## src/rtl/Opcode_pkg.sv

```systemverilog
// Shared opcode and fetch-stage definitions for the front end.
//   OpCode_t         : RV32 major opcodes seen by MainDecoder (instr[6:0]).
//   FetchState_t     : instr_fetch FSM states.
//   RESET_PC_DEFAULT : default PC after reset.
//   is_misaligned    : true when a 32-bit instruction address is not word aligned.
package Opcode_pkg;

  localparam int unsigned OPCODE_W         = 7;
  localparam int unsigned XLEN_DEFAULT     = 32;
  localparam logic [31:0] RESET_PC_DEFAULT = 32'h0000_0000;

  typedef enum logic [OPCODE_W-1:0] {
    OPC_LOAD   = 7'b000_0011,
    OPC_OP_IMM = 7'b001_0011,
    OPC_AUIPC  = 7'b001_0111,
    OPC_STORE  = 7'b010_0011,
    OPC_OP     = 7'b011_0011,
    OPC_LUI    = 7'b011_0111,
    OPC_BRANCH = 7'b110_0011,
    OPC_JALR   = 7'b110_0111,
    OPC_JAL    = 7'b110_1111,
    OPC_SYSTEM = 7'b111_0011
  } OpCode_t;

  typedef enum logic [1:0] {
    REQ   = 2'd0,
    WAIT  = 2'd1,
    VALID = 2'd2
  } FetchState_t;

  function automatic logic is_misaligned(input logic [1:0] addr_lsbs);
    return addr_lsbs != 2'b00;
  endfunction

endpackage

```

## src/rtl/instr_fetch_program_counter.sv

```systemverilog
// Program counter for instr_fetch: PC register, +4 adder, next-PC mux and
// redirect alignment check.
//   i_Clk, i_Reset   : clock, synchronous active-high reset
//   i_Advance        : current instruction consumed; load next PC
//   i_PCSrc          : 1 = take i_PCTarget (forced word aligned), 0 = PC + 4
//   i_PCTarget       : redirect target
//   o_PC, o_PCPlus4  : registered PC and PC + 4 (modulo 2^XLEN)
//   o_Misalign_c     : combinational pulse, redirect taken to a misaligned target
module program_counter
  import Opcode_pkg::*;
#(
  parameter int unsigned     XLEN     = XLEN_DEFAULT,
  parameter logic [XLEN-1:0] RESET_PC = XLEN'(RESET_PC_DEFAULT)
) (
  input  logic            i_Clk,
  input  logic            i_Reset,
  input  logic            i_Advance,
  input  logic            i_PCSrc,
  input  logic [XLEN-1:0] i_PCTarget,
  output logic [XLEN-1:0] o_PC,
  output logic [XLEN-1:0] o_PCPlus4,
  output logic            o_Misalign_c
);

  localparam logic [XLEN-1:0] PC_STEP = XLEN'(4);

  logic [XLEN-1:0] pc_q, pc_d;
  logic [XLEN-1:0] pc_plus4_q, pc_plus4_d;

  // Next-PC select; PC + 4 is kept registered so it is ready as a sequential target.
  always_comb begin
    pc_d         = pc_q;
    pc_plus4_d   = pc_plus4_q;
    o_Misalign_c = 1'b0;
    if (i_Advance) begin
      if (i_PCSrc) begin
        pc_d         = {i_PCTarget[XLEN-1:2], 2'b00};
        o_Misalign_c = is_misaligned(i_PCTarget[1:0]);
      end else begin
        pc_d = pc_plus4_q;
      end
      pc_plus4_d = pc_d + PC_STEP;
    end
  end

  always_ff @(posedge i_Clk) begin
    if (i_Reset) begin
      pc_q       <= RESET_PC;
      pc_plus4_q <= RESET_PC + PC_STEP;
    end else begin
      pc_q       <= pc_d;
      pc_plus4_q <= pc_plus4_d;
    end
  end

  assign o_PC      = pc_q;
  assign o_PCPlus4 = pc_plus4_q;

endmodule

```

## src/rtl/instr_fetch.sv

```systemverilog
// Single-issue instruction fetch stage feeding MainDecoder.
//   Memory side : o_IMemReq/o_IMemAddr/i_IMemReady request, i_IMemRValid/i_IMemRData response
//   Decode side : o_InstrValid/i_InstrReady handshake carrying o_Instr, o_OpCode, o_PC, o_PCPlus4
//   Redirect    : i_PCSrc/i_PCTarget sampled only when an instruction is consumed
//   Status      : o_MisalignErr, sticky until reset
// o_OpCode is a combinational view of o_Instr[6:0]; all other outputs come from flops.
module instr_fetch
  import Opcode_pkg::*;
#(
  parameter int unsigned     XLEN     = XLEN_DEFAULT,
  parameter logic [XLEN-1:0] RESET_PC = XLEN'(RESET_PC_DEFAULT)
) (
  input  logic            i_Clk,
  input  logic            i_Reset,
  output logic            o_IMemReq,
  output logic [XLEN-1:0] o_IMemAddr,
  input  logic            i_IMemReady,
  input  logic            i_IMemRValid,
  input  logic [XLEN-1:0] i_IMemRData,
  output logic            o_InstrValid,
  input  logic            i_InstrReady,
  output logic [XLEN-1:0] o_Instr,
  output OpCode_t         o_OpCode,
  output logic [XLEN-1:0] o_PC,
  output logic [XLEN-1:0] o_PCPlus4,
  input  logic            i_PCSrc,
  input  logic [XLEN-1:0] i_PCTarget,
  output logic            o_MisalignErr
);

  FetchState_t     state_q, state_d;
  logic [XLEN-1:0] instr_q, instr_d;
  logic            req_q, req_d;
  logic            valid_q, valid_d;
  logic            misalign_err_q, misalign_err_d;
  logic            drop_q, drop_d;
  logic            drop_rst_c;
  logic            advance_c;
  logic            pc_misalign_c;
  logic [XLEN-1:0] pc;
  logic [XLEN-1:0] pc_plus4;

  assign advance_c = (state_q == VALID) && i_InstrReady;

  program_counter #(
    .XLEN     (XLEN),
    .RESET_PC (RESET_PC)
  ) u_pc (
    .i_Clk        (i_Clk),
    .i_Reset      (i_Reset),
    .i_Advance    (advance_c),
    .i_PCSrc      (i_PCSrc),
    .i_PCTarget   (i_PCTarget),
    .o_PC         (pc),
    .o_PCPlus4    (pc_plus4),
    .o_Misalign_c (pc_misalign_c)
  );

  // A reset during WAIT leaves one response in flight; remember to swallow it,
  // unless it lands in the reset cycle itself.
  assign drop_rst_c = ((state_q == WAIT) || drop_q) && !i_IMemRValid;

  // Fetch FSM, instruction register and stale-response drop flag.
  always_comb begin
    state_d        = state_q;
    instr_d        = instr_q;
    drop_d         = drop_q;
    misalign_err_d = misalign_err_q || pc_misalign_c;

    case (state_q)
      REQ: begin
        if (i_IMemReady) begin
          // Request accepted: any stale response is now behind us (in-order memory).
          drop_d = 1'b0;
          if (i_IMemRValid && !drop_q) begin
            instr_d = i_IMemRData;
            state_d = VALID;
          end else begin
            state_d = WAIT;
          end
        end else if (i_IMemRValid && drop_q) begin
          drop_d = 1'b0;
        end
      end
      WAIT: begin
        if (i_IMemRValid) begin
          instr_d = i_IMemRData;
          state_d = VALID;
        end
      end
      VALID: begin
        if (i_InstrReady) begin
          state_d = REQ;
        end
      end
      default: state_d = REQ;
    endcase

    req_d   = (state_d == REQ);
    valid_d = (state_d == VALID);
  end

  always_ff @(posedge i_Clk) begin
    if (i_Reset) begin
      state_q        <= REQ;
      instr_q        <= '0;
      req_q          <= 1'b1;
      valid_q        <= 1'b0;
      misalign_err_q <= 1'b0;
      drop_q         <= drop_rst_c;
    end else begin
      state_q        <= state_d;
      instr_q        <= instr_d;
      req_q          <= req_d;
      valid_q        <= valid_d;
      misalign_err_q <= misalign_err_d;
      drop_q         <= drop_d;
    end
  end

  // A response is only legal while a request is being accepted, in WAIT,
  // or as the stale response being dropped.
  always_ff @(posedge i_Clk) begin
    if (!i_Reset) begin
      assert (!(i_IMemRValid &&
                (((state_q == REQ) && !i_IMemReady && !drop_q) || (state_q == VALID))))
        else $error("instr_fetch: i_IMemRValid outside an outstanding request");
    end
  end

  assign o_IMemReq     = req_q;
  assign o_IMemAddr    = pc;
  assign o_InstrValid  = valid_q;
  assign o_Instr       = instr_q;
  assign o_OpCode      = OpCode_t'(instr_q[6:0]);
  assign o_PC          = pc;
  assign o_PCPlus4     = pc_plus4;
  assign o_MisalignErr = misalign_err_q;

endmodule

```

## config.mk

```make
export PLATFORM = ihp-sg13g2
export DESIGN_NAME = instr_fetch
export DESIGN_NICKNAME = d
export VERILOG_FILES = /design/src/rtl/Opcode_pkg.sv /design/src/rtl/instr_fetch_program_counter.sv /design/src/rtl/instr_fetch.sv
export SDC_FILE = /design/constraint.sdc
export NUM_CORES = 1
export LEC_CHECK = 0
export ABC_AREA = 1
export BUFFER_PORTS_ARGS = -buffer_cell sg13g2_buf_2
export CAP_MARGIN = 20
export CORE_UTILIZATION = 40
export DETAILED_ROUTE_END_ITERATION = 7
export GPL_TIMING_DRIVEN = 0
export PLACE_DENSITY = 0.64
export SLEW_MARGIN = 20
export SYNTH_ARGS = -nofsm -noshare
export SYNTH_HDL_FRONTEND = slang
export SYNTH_SLANG_ARGS = --single-unit
```

## constraint.sdc

```tcl
create_clock -name i_Clk -period 3.8 [get_ports i_Clk]
set_clock_uncertainty 0.15 [all_clocks]
set_input_delay 0.57 -clock i_Clk [delete_from_list [all_inputs] [get_ports i_Clk]]
set_output_delay 0.57 -clock i_Clk [all_outputs]
set_load 0.005 [all_outputs]
```

# Yosys cells after proc, flatten, opt, wreduce, memory -nomap -nowiden
# Index checks and enable logic that the tools add are counted.
[classes]
addsub = 1
eq_ne = 6
n_mux = 17
reduce_logical = 16
[op_table]
columns = ["op", "n"]
rows = [
  ["$mux 32", 5],
  ["$pmux 32 s2", 1],
  ["$add 32x3->32 const B", 1],
  ["$mux 2", 4],
  ["$mux 1", 6],
  ["$ne 2x2->1 const B", 3],
  ["$pmux 2 s3", 1],
  ["$reduce_bool 2->1", 3],
  ["$eq 2x2->1 const B", 2],
  ["$logic_and 1x1->1", 4],
  ["$logic_not 2->1", 2],
  ["$reduce_and 4->1", 1],
  ["$reduce_bool 3->1", 1],
  ["$eq 2x1->1 const B", 1],
  ["$logic_not 1->1", 2],
  ["$logic_or 1x1->1", 2],
  ["$reduce_and 2->1", 1],
]
[totals]
reg_bits = 102
out_inout_bits = 138

# Depth between registers and ports, before layout
# Gate-level depths: netlist (run 1).
[depth]
ltp_word = 6
ltp_mapped = 20
ltp_nobuf = 19

# Hierarchy
# A second synthesis (run 1) with hierarchy kept.
[unflattened]
hier_cells = 662
area_unflattened_um2 = 9558.3
[modules_own_cells]
columns = ["module", "n_inst", "cells_per_inst", "area_per_inst_um2", "seq_area_each_um2"]
rows = [
  ["program_counter", 1, 380, 5840.6, 2939.3],
  ["instr_fetch", 1, 282, 3717.7, 1812.6],
]

# Least setup slack after synthesis (run 1)
# No wires, ideal clock.
[synth_path]
kind = "input to register"
startpoint = "in i_PCSrc"
endpoint = "reg u_pc.pc_plus4_q[31], in the netlist u_pc.o_PCPlus4[31]"
setup_time_ps = 126
arrival_ps = 2858
required_time_ps = 3524
setup_slack_ps = 666
stages = 18
n_path_buf = 1
cell_sequence = "inv_8 buf_16 nand2_2 nand2_2 nand3_1 nor3_2 nand4_1 nor3_2 nand4_1 nor3_2 nand4_1 nor3_2 nand4_1 nor2_2 nand2_2 nor3_2 xor2_1 a21oi_1"
[synth_via]
elab_chain_cells = 3
[synth_rtl]
columns = ["item", "line_no", "source"]
rows = [
  ["from (decl)", "instr_fetch.sv:26", "input logic i_PCSrc,"],
  ["$mux 32", "instr_fetch_program_counter.sv:36", "if (i_PCSrc) begin"],
  ["$mux 32", "instr_fetch_program_counter.sv:35", "if (i_Advance) begin"],
  ["$add 32x3->32", "instr_fetch_program_counter.sv:42", "pc_plus4_d = pc_d + PC_STEP;"],
  ["to (signal assigned)", "instr_fetch_program_counter.sv:49", "pc_plus4_q <= RESET_PC + PC_STEP;"],
  ["to (signal assigned)", "instr_fetch_program_counter.sv:52", "pc_plus4_q <= pc_plus4_d;"],
  ["to (decl)", "instr_fetch_program_counter.sv:28", "logic [XLEN-1:0] pc_plus4_q, pc_plus4_d;"],
]
# Every way passes these cells. The select of a mux whose other input is x is not followed.
# A chain may end at the register's enable or synchronous reset.

# Final worst setup path (run 1)
# Same ends and word-level chain as after synthesis.

==> results.sh, run 1 <==
export IMPL_violations="fanout limit"
export IMPL_num_rows=39
export IMPL_yosys_area_top_type="dfrbpq_1"
export IMPL_cp_num_buf_inv=6
export IMPL_place_congestion=0.582
export IMPL_top_level_ports=208
export IMPL_syn_inst=599
export IMPL_fin_ws_ns=0.292
export IMPL_area_delta_synth_final_pct=40.6
export IMPL_finalMaxSlewViolations=0
export IMPL_crit_top_cell="nor3_2"
export IMPL_dpl_cell_count=936
export IMPL_critical_path_class="primary input to flop"
export IMPL_avgSynthCellArea_um2=15.2
export IMPL_ys_ff_latch=97
export IMPL_synth_most_common_cell="o21ai_1"
export IMPL_tapCellCount=0
export IMPL_cts_tree="done"
export IMPL_max_freq_mhz=285
export IMPL_root_buffer="buf_8"
export IMPL_cpMaxStageDelayCell="nand4_1"
export IMPL_synth_ff_type="dfrbpq_1"
export IMPL_ys_seq_area_share_pct=52.3
export IMPL_grt_pass1_wl_um=34500
export IMPL_wl_um=23100
export IMPL_diodes=0
export IMPL_die_area_um2=34500
export IMPL_min_period_over_period_pct=92.3
export IMPL_hold_ws_ns=0.143
export IMPL_dr_pass1_iters=4
export IMPL_grt_ovfl_total=0
export IMPL_worstPathCellList="buf_2, inv_8, buf_16, buf_1, nand2_2, nand2_2, nand3_1, nor3_2, nand4_1, nor3_2, nand4_1, nor3_2, nand4_1, buf_2, nor3_2, nand4_1, buf_4, nor2_2, nand2_2, nor3_2, xor2_1, a21oi_1"
export IMPL_clockBufferDepth=2
export IMPL_setup_viol=0
export IMPL_synth_common_cells="o21ai_1 (102), a21oi_1 (100), dfrbpq_1 (97), buf_1 (78), inv_1 (70)"
export IMPL_viasPerCell=4.82
export IMPL_setup_tns_ns=0
export IMPL_yosys_top_cells_area="dfrbpq_1 (52%), o21ai_1 (10%), a21oi_1 (10%)"
export IMPL_status="finished, violations left"
export IMPL_die_h_um=186
export IMPL_io_buffers=200
export IMPL_end_kind="flop"
export IMPL_clkTransAtPathRegs_ns=0.03
export IMPL_die_width_um=186
export IMPL_cp_top_family="simple AND/OR/NAND/NOR gates"
export IMPL_grt_pass1_vias=4993
export IMPL_startpoint_type="primary input"
export IMPL_leakagePower_nw=657
export IMPL_synthesis_area_um2=9080
export IMPL_numCtsBuffers=17
export IMPL_final_min_clock_period_ns=3.51
export IMPL_insertion_delay_ns=0.30
export IMPL_final_nets=1030
export IMPL_avgRoutedWirePerCell_um=23.7
export IMPL_synth_top_area_share_pct=52.3
export IMPL_core_um2=22100
export IMPL_hold_viol_final=0
export IMPL_grt_start_max_net_pins=17
export IMPL_postCtsHoldBufs=0
export IMPL_drive_above_1_share_pct=24.4
export IMPL_final_cell_count_no_fill=973
export IMPL_min_path_type="flop to flop"
export IMPL_grt_usage_pct=9.00
export IMPL_power_density_nw_per_um2=215
export IMPL_dp_hpwl_um=19200
export IMPL_cp_data_arrival_time_ns=3.53
export IMPL_n_fill_cell=1267
export IMPL_drc_errors=0
export IMPL_drv_fanout=1
export IMPL_peakVddDrop_uv=5580
export IMPL_fin_util_pct=57.6
export IMPL_ys_types=24
export IMPL_dp_slack_ns=-0.234
export IMPL_max_cap_violations=0
export IMPL_htreeDepth=4
export IMPL_yosysWarnings=1
export IMPL_worst_ep_required_time_ns=3.82
export IMPL_maxSlewHeadroom_pct=89.3
export IMPL_max_stage_delay_ns=0.30
export IMPL_ant_nets=0
export IMPL_clock_sinks=97
export IMPL_start_util_pct=41.0
export IMPL_antenna_found_initial=0
export IMPL_drt_initial_drc_count=236
export IMPL_num_vias=4686
export IMPL_critPathMaxFanout=8
export IMPL_tightest_slew_ns=0.269
## through the flow
step,total power (W),area [um^2]
after global routing,0.00284,12800
final,0.00275,12800
after global placement,0.00178,11600
after floorplan,0.00164,9810
after CTS,0.00276,12700
after detailed placement,0.00179,11900
## state kept, by name, summed over array words and instances (netlist names)
signal and count:
drop_q 1, o_IMemReq 1, o_Instr 32, o_MisalignErr 1
state_q 2, u_pc.o_PC 30, u_pc.o_PCPlus4 30
## layer usage
| layer | vias up | global-route usage [%] | wire length [um] | share of wire (%) |
|---|---|---|---|---|
| Metal1 | 2620 | - | - | - |
| Metal2 | 2023 | 20.4 | 11600 | 50 |
| Metal3 | 43 | 15.9 | 11300 | 49 |
| Metal4 | 0 | 0.0651 | 187 | 0.81 |
| Metal5 | - | 0 | 0 | 0 |
## timing repair
action	in CTS	in global routing
setup buffers	0	5
endpoints found under the setup margin	0	6
resized for setup	0	0
hold endpoints to repair	0	0
## power breakdown
part / switching, W / internal [W]
Sequential: 0.0000285 / 0.00147
Combinational: 0.000154 / 0.000129
Clock: 0.000324 / 0.000642
## final cells by class
| cell class | count | area, um^2 | share of cell area [%] |
|---|---|---|---|
| Multi-Input combinational cell | 349 | 3260 | 25.5 |
| Timing Repair Buffer | 241 | 2120 | 16.6 |
| Inverter | 71 | 399 | 3.13 |
| Tie cell | 103 | 748 | 5.86 |
| Buffer | 80 | 657 | 5.14 |
| Sequential cell | 97 | 4750 | 37.2 |
| Clock inverter | 15 | 81.6 | 0.640 |
| Clock buffer | 17 | 749 | 5.87 |
## worst register-to-register path, stage by stage, from the launching register on
cell,delay [ns]
dfrbpq_1,0.22
nand2_1,0.08
nand2_2,0.07
nand3_1,0.18
nor3_2,0.18
nand4_1,0.30
nor3_2,0.20
nand4_1,0.29
nor3_2,0.19
nand4_1,0.15
buf_2,0.12
nor3_2,0.11
nand4_1,0.14
buf_4,0.12
nor2_2,0.07
nand2_2,0.07
nor3_2,0.12
xor2_1,0.13
a21oi_1,0.07
## final timing paths
| check | start | to | slack (ns) | cells after the start |
|---|---|---|---|---|
| setup / recovery | i_PCSrc | u_pc.o_PCPlus4[31]$_SDFFE_PP0P_ | 0.29 | 22 |
| hold / removal | u_pc.o_PC[28]$_SDFFE_PP0P_ | u_pc.o_PC[28]$_SDFFE_PP0P_ | 0.14 | 2 |
| setup reg to reg | u_pc.o_PCPlus4[2]$_SDFFE_PP1P_ | u_pc.o_PCPlus4[31]$_SDFFE_PP0P_ | 0.70 | 18 |
| hold reg to reg | u_pc.o_PC[28]$_SDFFE_PP0P_ | u_pc.o_PC[28]$_SDFFE_PP0P_ | 0.14 | 2 |
## layout by cell type (no fill, tap or decap), drive strengths merged
cell type,netlist,routed
o21ai,102,102
a22oi,1,1
a21oi,100,100
tiehi,1,97
inv,71,86
xnor2,17,17
nand3,2,2
tielo,1,6
dfrbpq,97,97
mux2,1,1
nand4,5,5
nand2,22,22
buf,80,338
xor2,1,1
nor2b,1,1
and2,3,3
nor2,34,34
nor3,7,7
nand2b,53,53
## kinds of logic (layout without fill, tap and decap cells)
family | count (synthesis) | count (layout) | share of synthesized area [%]
AO/OA/AOI/OAI | 203 | 203 | 20.3
buffers and inverters | 151 | 424 | 11.6
AND/OR/NAND/NOR | 127 | 127 | 12.5
flip-flops | 97 | 97 | 52.3
XOR/XNOR | 18 | 18 | 2.88
other | 2 | 103 | 0.160
multiplexers | 1 | 1 | 0.200
Power figures use the tool's default switching activity.
==> run 2: changes to the inputs <==
- CORE_MARGIN: default -> 18
==> run 2 against run 1 <==
  * The flow still finishes with violations (fanout limit)
  * Worst hold slack better by 0.0036 ns
  * Non-clock buffer count is 1 higher
  * Cell area hardly changed
  * Critical path depth is 1 lower
  * Sequential share of layout area hardly changed
  * Core utilization hardly changed
  * Combinational power hardly changed
  * Via count is 0.49% higher
  * Critical endpoint unchanged
  * Largest cell class unchanged
  * Highest routed layer unchanged
==> results.sh, run 2 (same netlist as run 1, synthesis figures left out) <==
export IMPL_peakVddDrop_uv=4190
export IMPL_diodes=0
export IMPL_clock_sinks=97
export IMPL_final_min_clock_period_ns=3.57
export IMPL_hold_ws_ns=0.147
export IMPL_critPathMaxFanout=8
export IMPL_core_um2=22100
export IMPL_crit_top_cell="nor3_2"
export IMPL_top_level_ports=208
export IMPL_htreeDepth=4
export IMPL_grt_usage_pct=8.89
export IMPL_cp_data_arrival_time_ns=3.59
export IMPL_drive_above_1_share_pct=24.3
export IMPL_ant_nets=0
export IMPL_max_freq_mhz=280
export IMPL_num_rows=39
export IMPL_setup_viol=0
export IMPL_pwr_share_comb_pct=10.3
export IMPL_max_cap_violations=0
export IMPL_viasPerCell=4.83
export IMPL_final_nets=1031
export IMPL_post_dp_cell_area_um2=11900
export IMPL_drt_metal2_wl_um=11700
export IMPL_antenna_found_initial=0
export IMPL_end_kind="flop"
export IMPL_tapCellCount=0
export IMPL_dp_hpwl_um=19300
export IMPL_maxSlewHeadroom_pct=87.5
export IMPL_cts_resized=0
export IMPL_drt_initial_drc_count=245
export IMPL_drc_errors=0
export IMPL_worst_ep_required_time_ns=3.83
export IMPL_num_vias=4709
export IMPL_cp_top_family="simple AND/OR/NAND/NOR gates"
export IMPL_drv_fanout=1
export IMPL_switching_share_pct=18.3
export IMPL_max_stage_delay_ns=0.32
export IMPL_die_area_um2=34800
export IMPL_dr_wl_metal3_um=11200
export IMPL_area_delta_synth_final_pct=40.7
export IMPL_final_common_cell="buf_2"
export IMPL_die_h_um=187
export IMPL_leakagePower_nw=653
export IMPL_tightest_slew_ns=0.314
export IMPL_largest_reg_flops=32
export IMPL_min_path_type="flop to flop"
export IMPL_place_congestion=0.568
export IMPL_grt_pass1_wl_um=34200
export IMPL_wl_um=23200
export IMPL_io_buffers=200
export IMPL_hold_viol_final=0
export IMPL_dr_pass1_iters=4
export IMPL_startpoint_type="primary input"
export IMPL_finalMaxSlewViolations=0
export IMPL_start_util_pct=41.0
export IMPL_root_buffer="buf_8"
export IMPL_critical_path_class="primary input to flop"
export IMPL_die_width_um=187
export IMPL_cpMaxStageDelayCell="nand4_1"
export IMPL_layout_common_cells="buf_2 (201), buf_1 (118), o21ai_1 (102)"
export IMPL_clkTransAtPathRegs_ns=0.03
export IMPL_status="finished, violations left"
export IMPL_p_sw_w=0.000501
export IMPL_clockBufferDepth=2
export IMPL_avgRoutedWirePerCell_um=23.8
export IMPL_violations="fanout limit"
export IMPL_grt_pass1_vias=4957
export IMPL_power_density_nw_per_um2=215
export IMPL_cp_num_buf_inv=5
export IMPL_worstPathCellList="buf_2, buf_16, buf_1, nand2_2, nand2_2, nand3_1, nor3_2, nand4_1, buf_2, nor3_2, nand4_1, nor3_2, nand4_1, nor3_2, nand4_1, buf_4, nor2_2, nand2_2, nor3_2, xor2_1, a21oi_1"
export IMPL_intPower_w=0.00224
export IMPL_cts_tree="done"
export IMPL_numCtsBuffers=17
export IMPL_grt_ovfl_total=0
export IMPL_min_period_over_period_pct=93.9
export IMPL_grt_start_max_net_pins=17
export IMPL_insertion_delay_ns=0.30
export IMPL_fin_area_um2=12800
export IMPL_seqPwrFrac_pct=54.5
export IMPL_clkPwrFrac_pct=35.1
export IMPL_wl_metal4_um=347
run 2: area by class of cell:
class                   count  area, um^2
clock inverters            15        81.6
multi-input cells         349        3260
tie cells                 103         748
plain buffers              80         657
clock buffers              17         749
fillers                  1270        9380
inverters                  71         399
repair buffers            242        2130
flip-flops and latches     97        4750
run 2: power groups by stage:
stage / registers [W] / clock network [W] / logic (W)
CTS: 0.00150 / 0.000977 / 0.000283
finish: 0.00149 / 0.000963 / 0.000283
detailed placement: 0.00151 / 0 / 0.000282
global placement: 0.00151 / 0 / 0.000269
floorplan: 0.00150 / 0 / 0.000142
global route: 0.00150 / 0.00101 / 0.000316
run 2: what timing repair did:
item | 4_1_cts | 5_1_grt
hold buffers | 0 | 0
endpoints found under the setup margin | 0 | 7
setup buffers | 0 | 6
run 2: through the flow:
step	setup WS, ns	power, W	TNS [ns]	cells	util (%)
4_1_cts	0.00508	0.00276	0	968	57.4
3_3_place_gp	-0.0393	0.00178	-0.0573	900	52.5
6_report	0.233	0.00274	0	974	57.7
5_1_grt	-0.00344	0.00283	-0.00344	974	57.7
2_1_floorplan	0.666	0.00164	0	700	-
3_5_place_dp	-0.269	0.00179	-1.06	936	53.7
run 2: layer usage:
metal,global-route usage (%),up-vias,share of wire [%]
Metal1,-,2628,-
Metal2,20.5,2026,50
Metal3,15.5,55,48
Metal4,0,0,1.5
Metal5,0,-,0
run 2: final timing paths:
check                           cells after the start  slack [ns]                              end                           start
worst max-delay path                               21        0.23  u_pc.o_PCPlus4[31]$_SDFFE_PP0P_                         i_PCSrc
worst min-delay path                                2        0.15       u_pc.o_PC[12]$_SDFFE_PP0P_      u_pc.o_PC[12]$_SDFFE_PP0P_
worst max register to register                     18        0.67  u_pc.o_PCPlus4[31]$_SDFFE_PP0P_  u_pc.o_PCPlus4[3]$_SDFFE_PP0P_
worst min register to register                      2        0.15       u_pc.o_PC[12]$_SDFFE_PP0P_      u_pc.o_PC[12]$_SDFFE_PP0P_
run 2: tightest hold or removal path, cell delays in order, from the launching register on:
cell and delay (ns):
dfrbpq_1 0.18, inv_1 0.04, a21oi_1 0.05
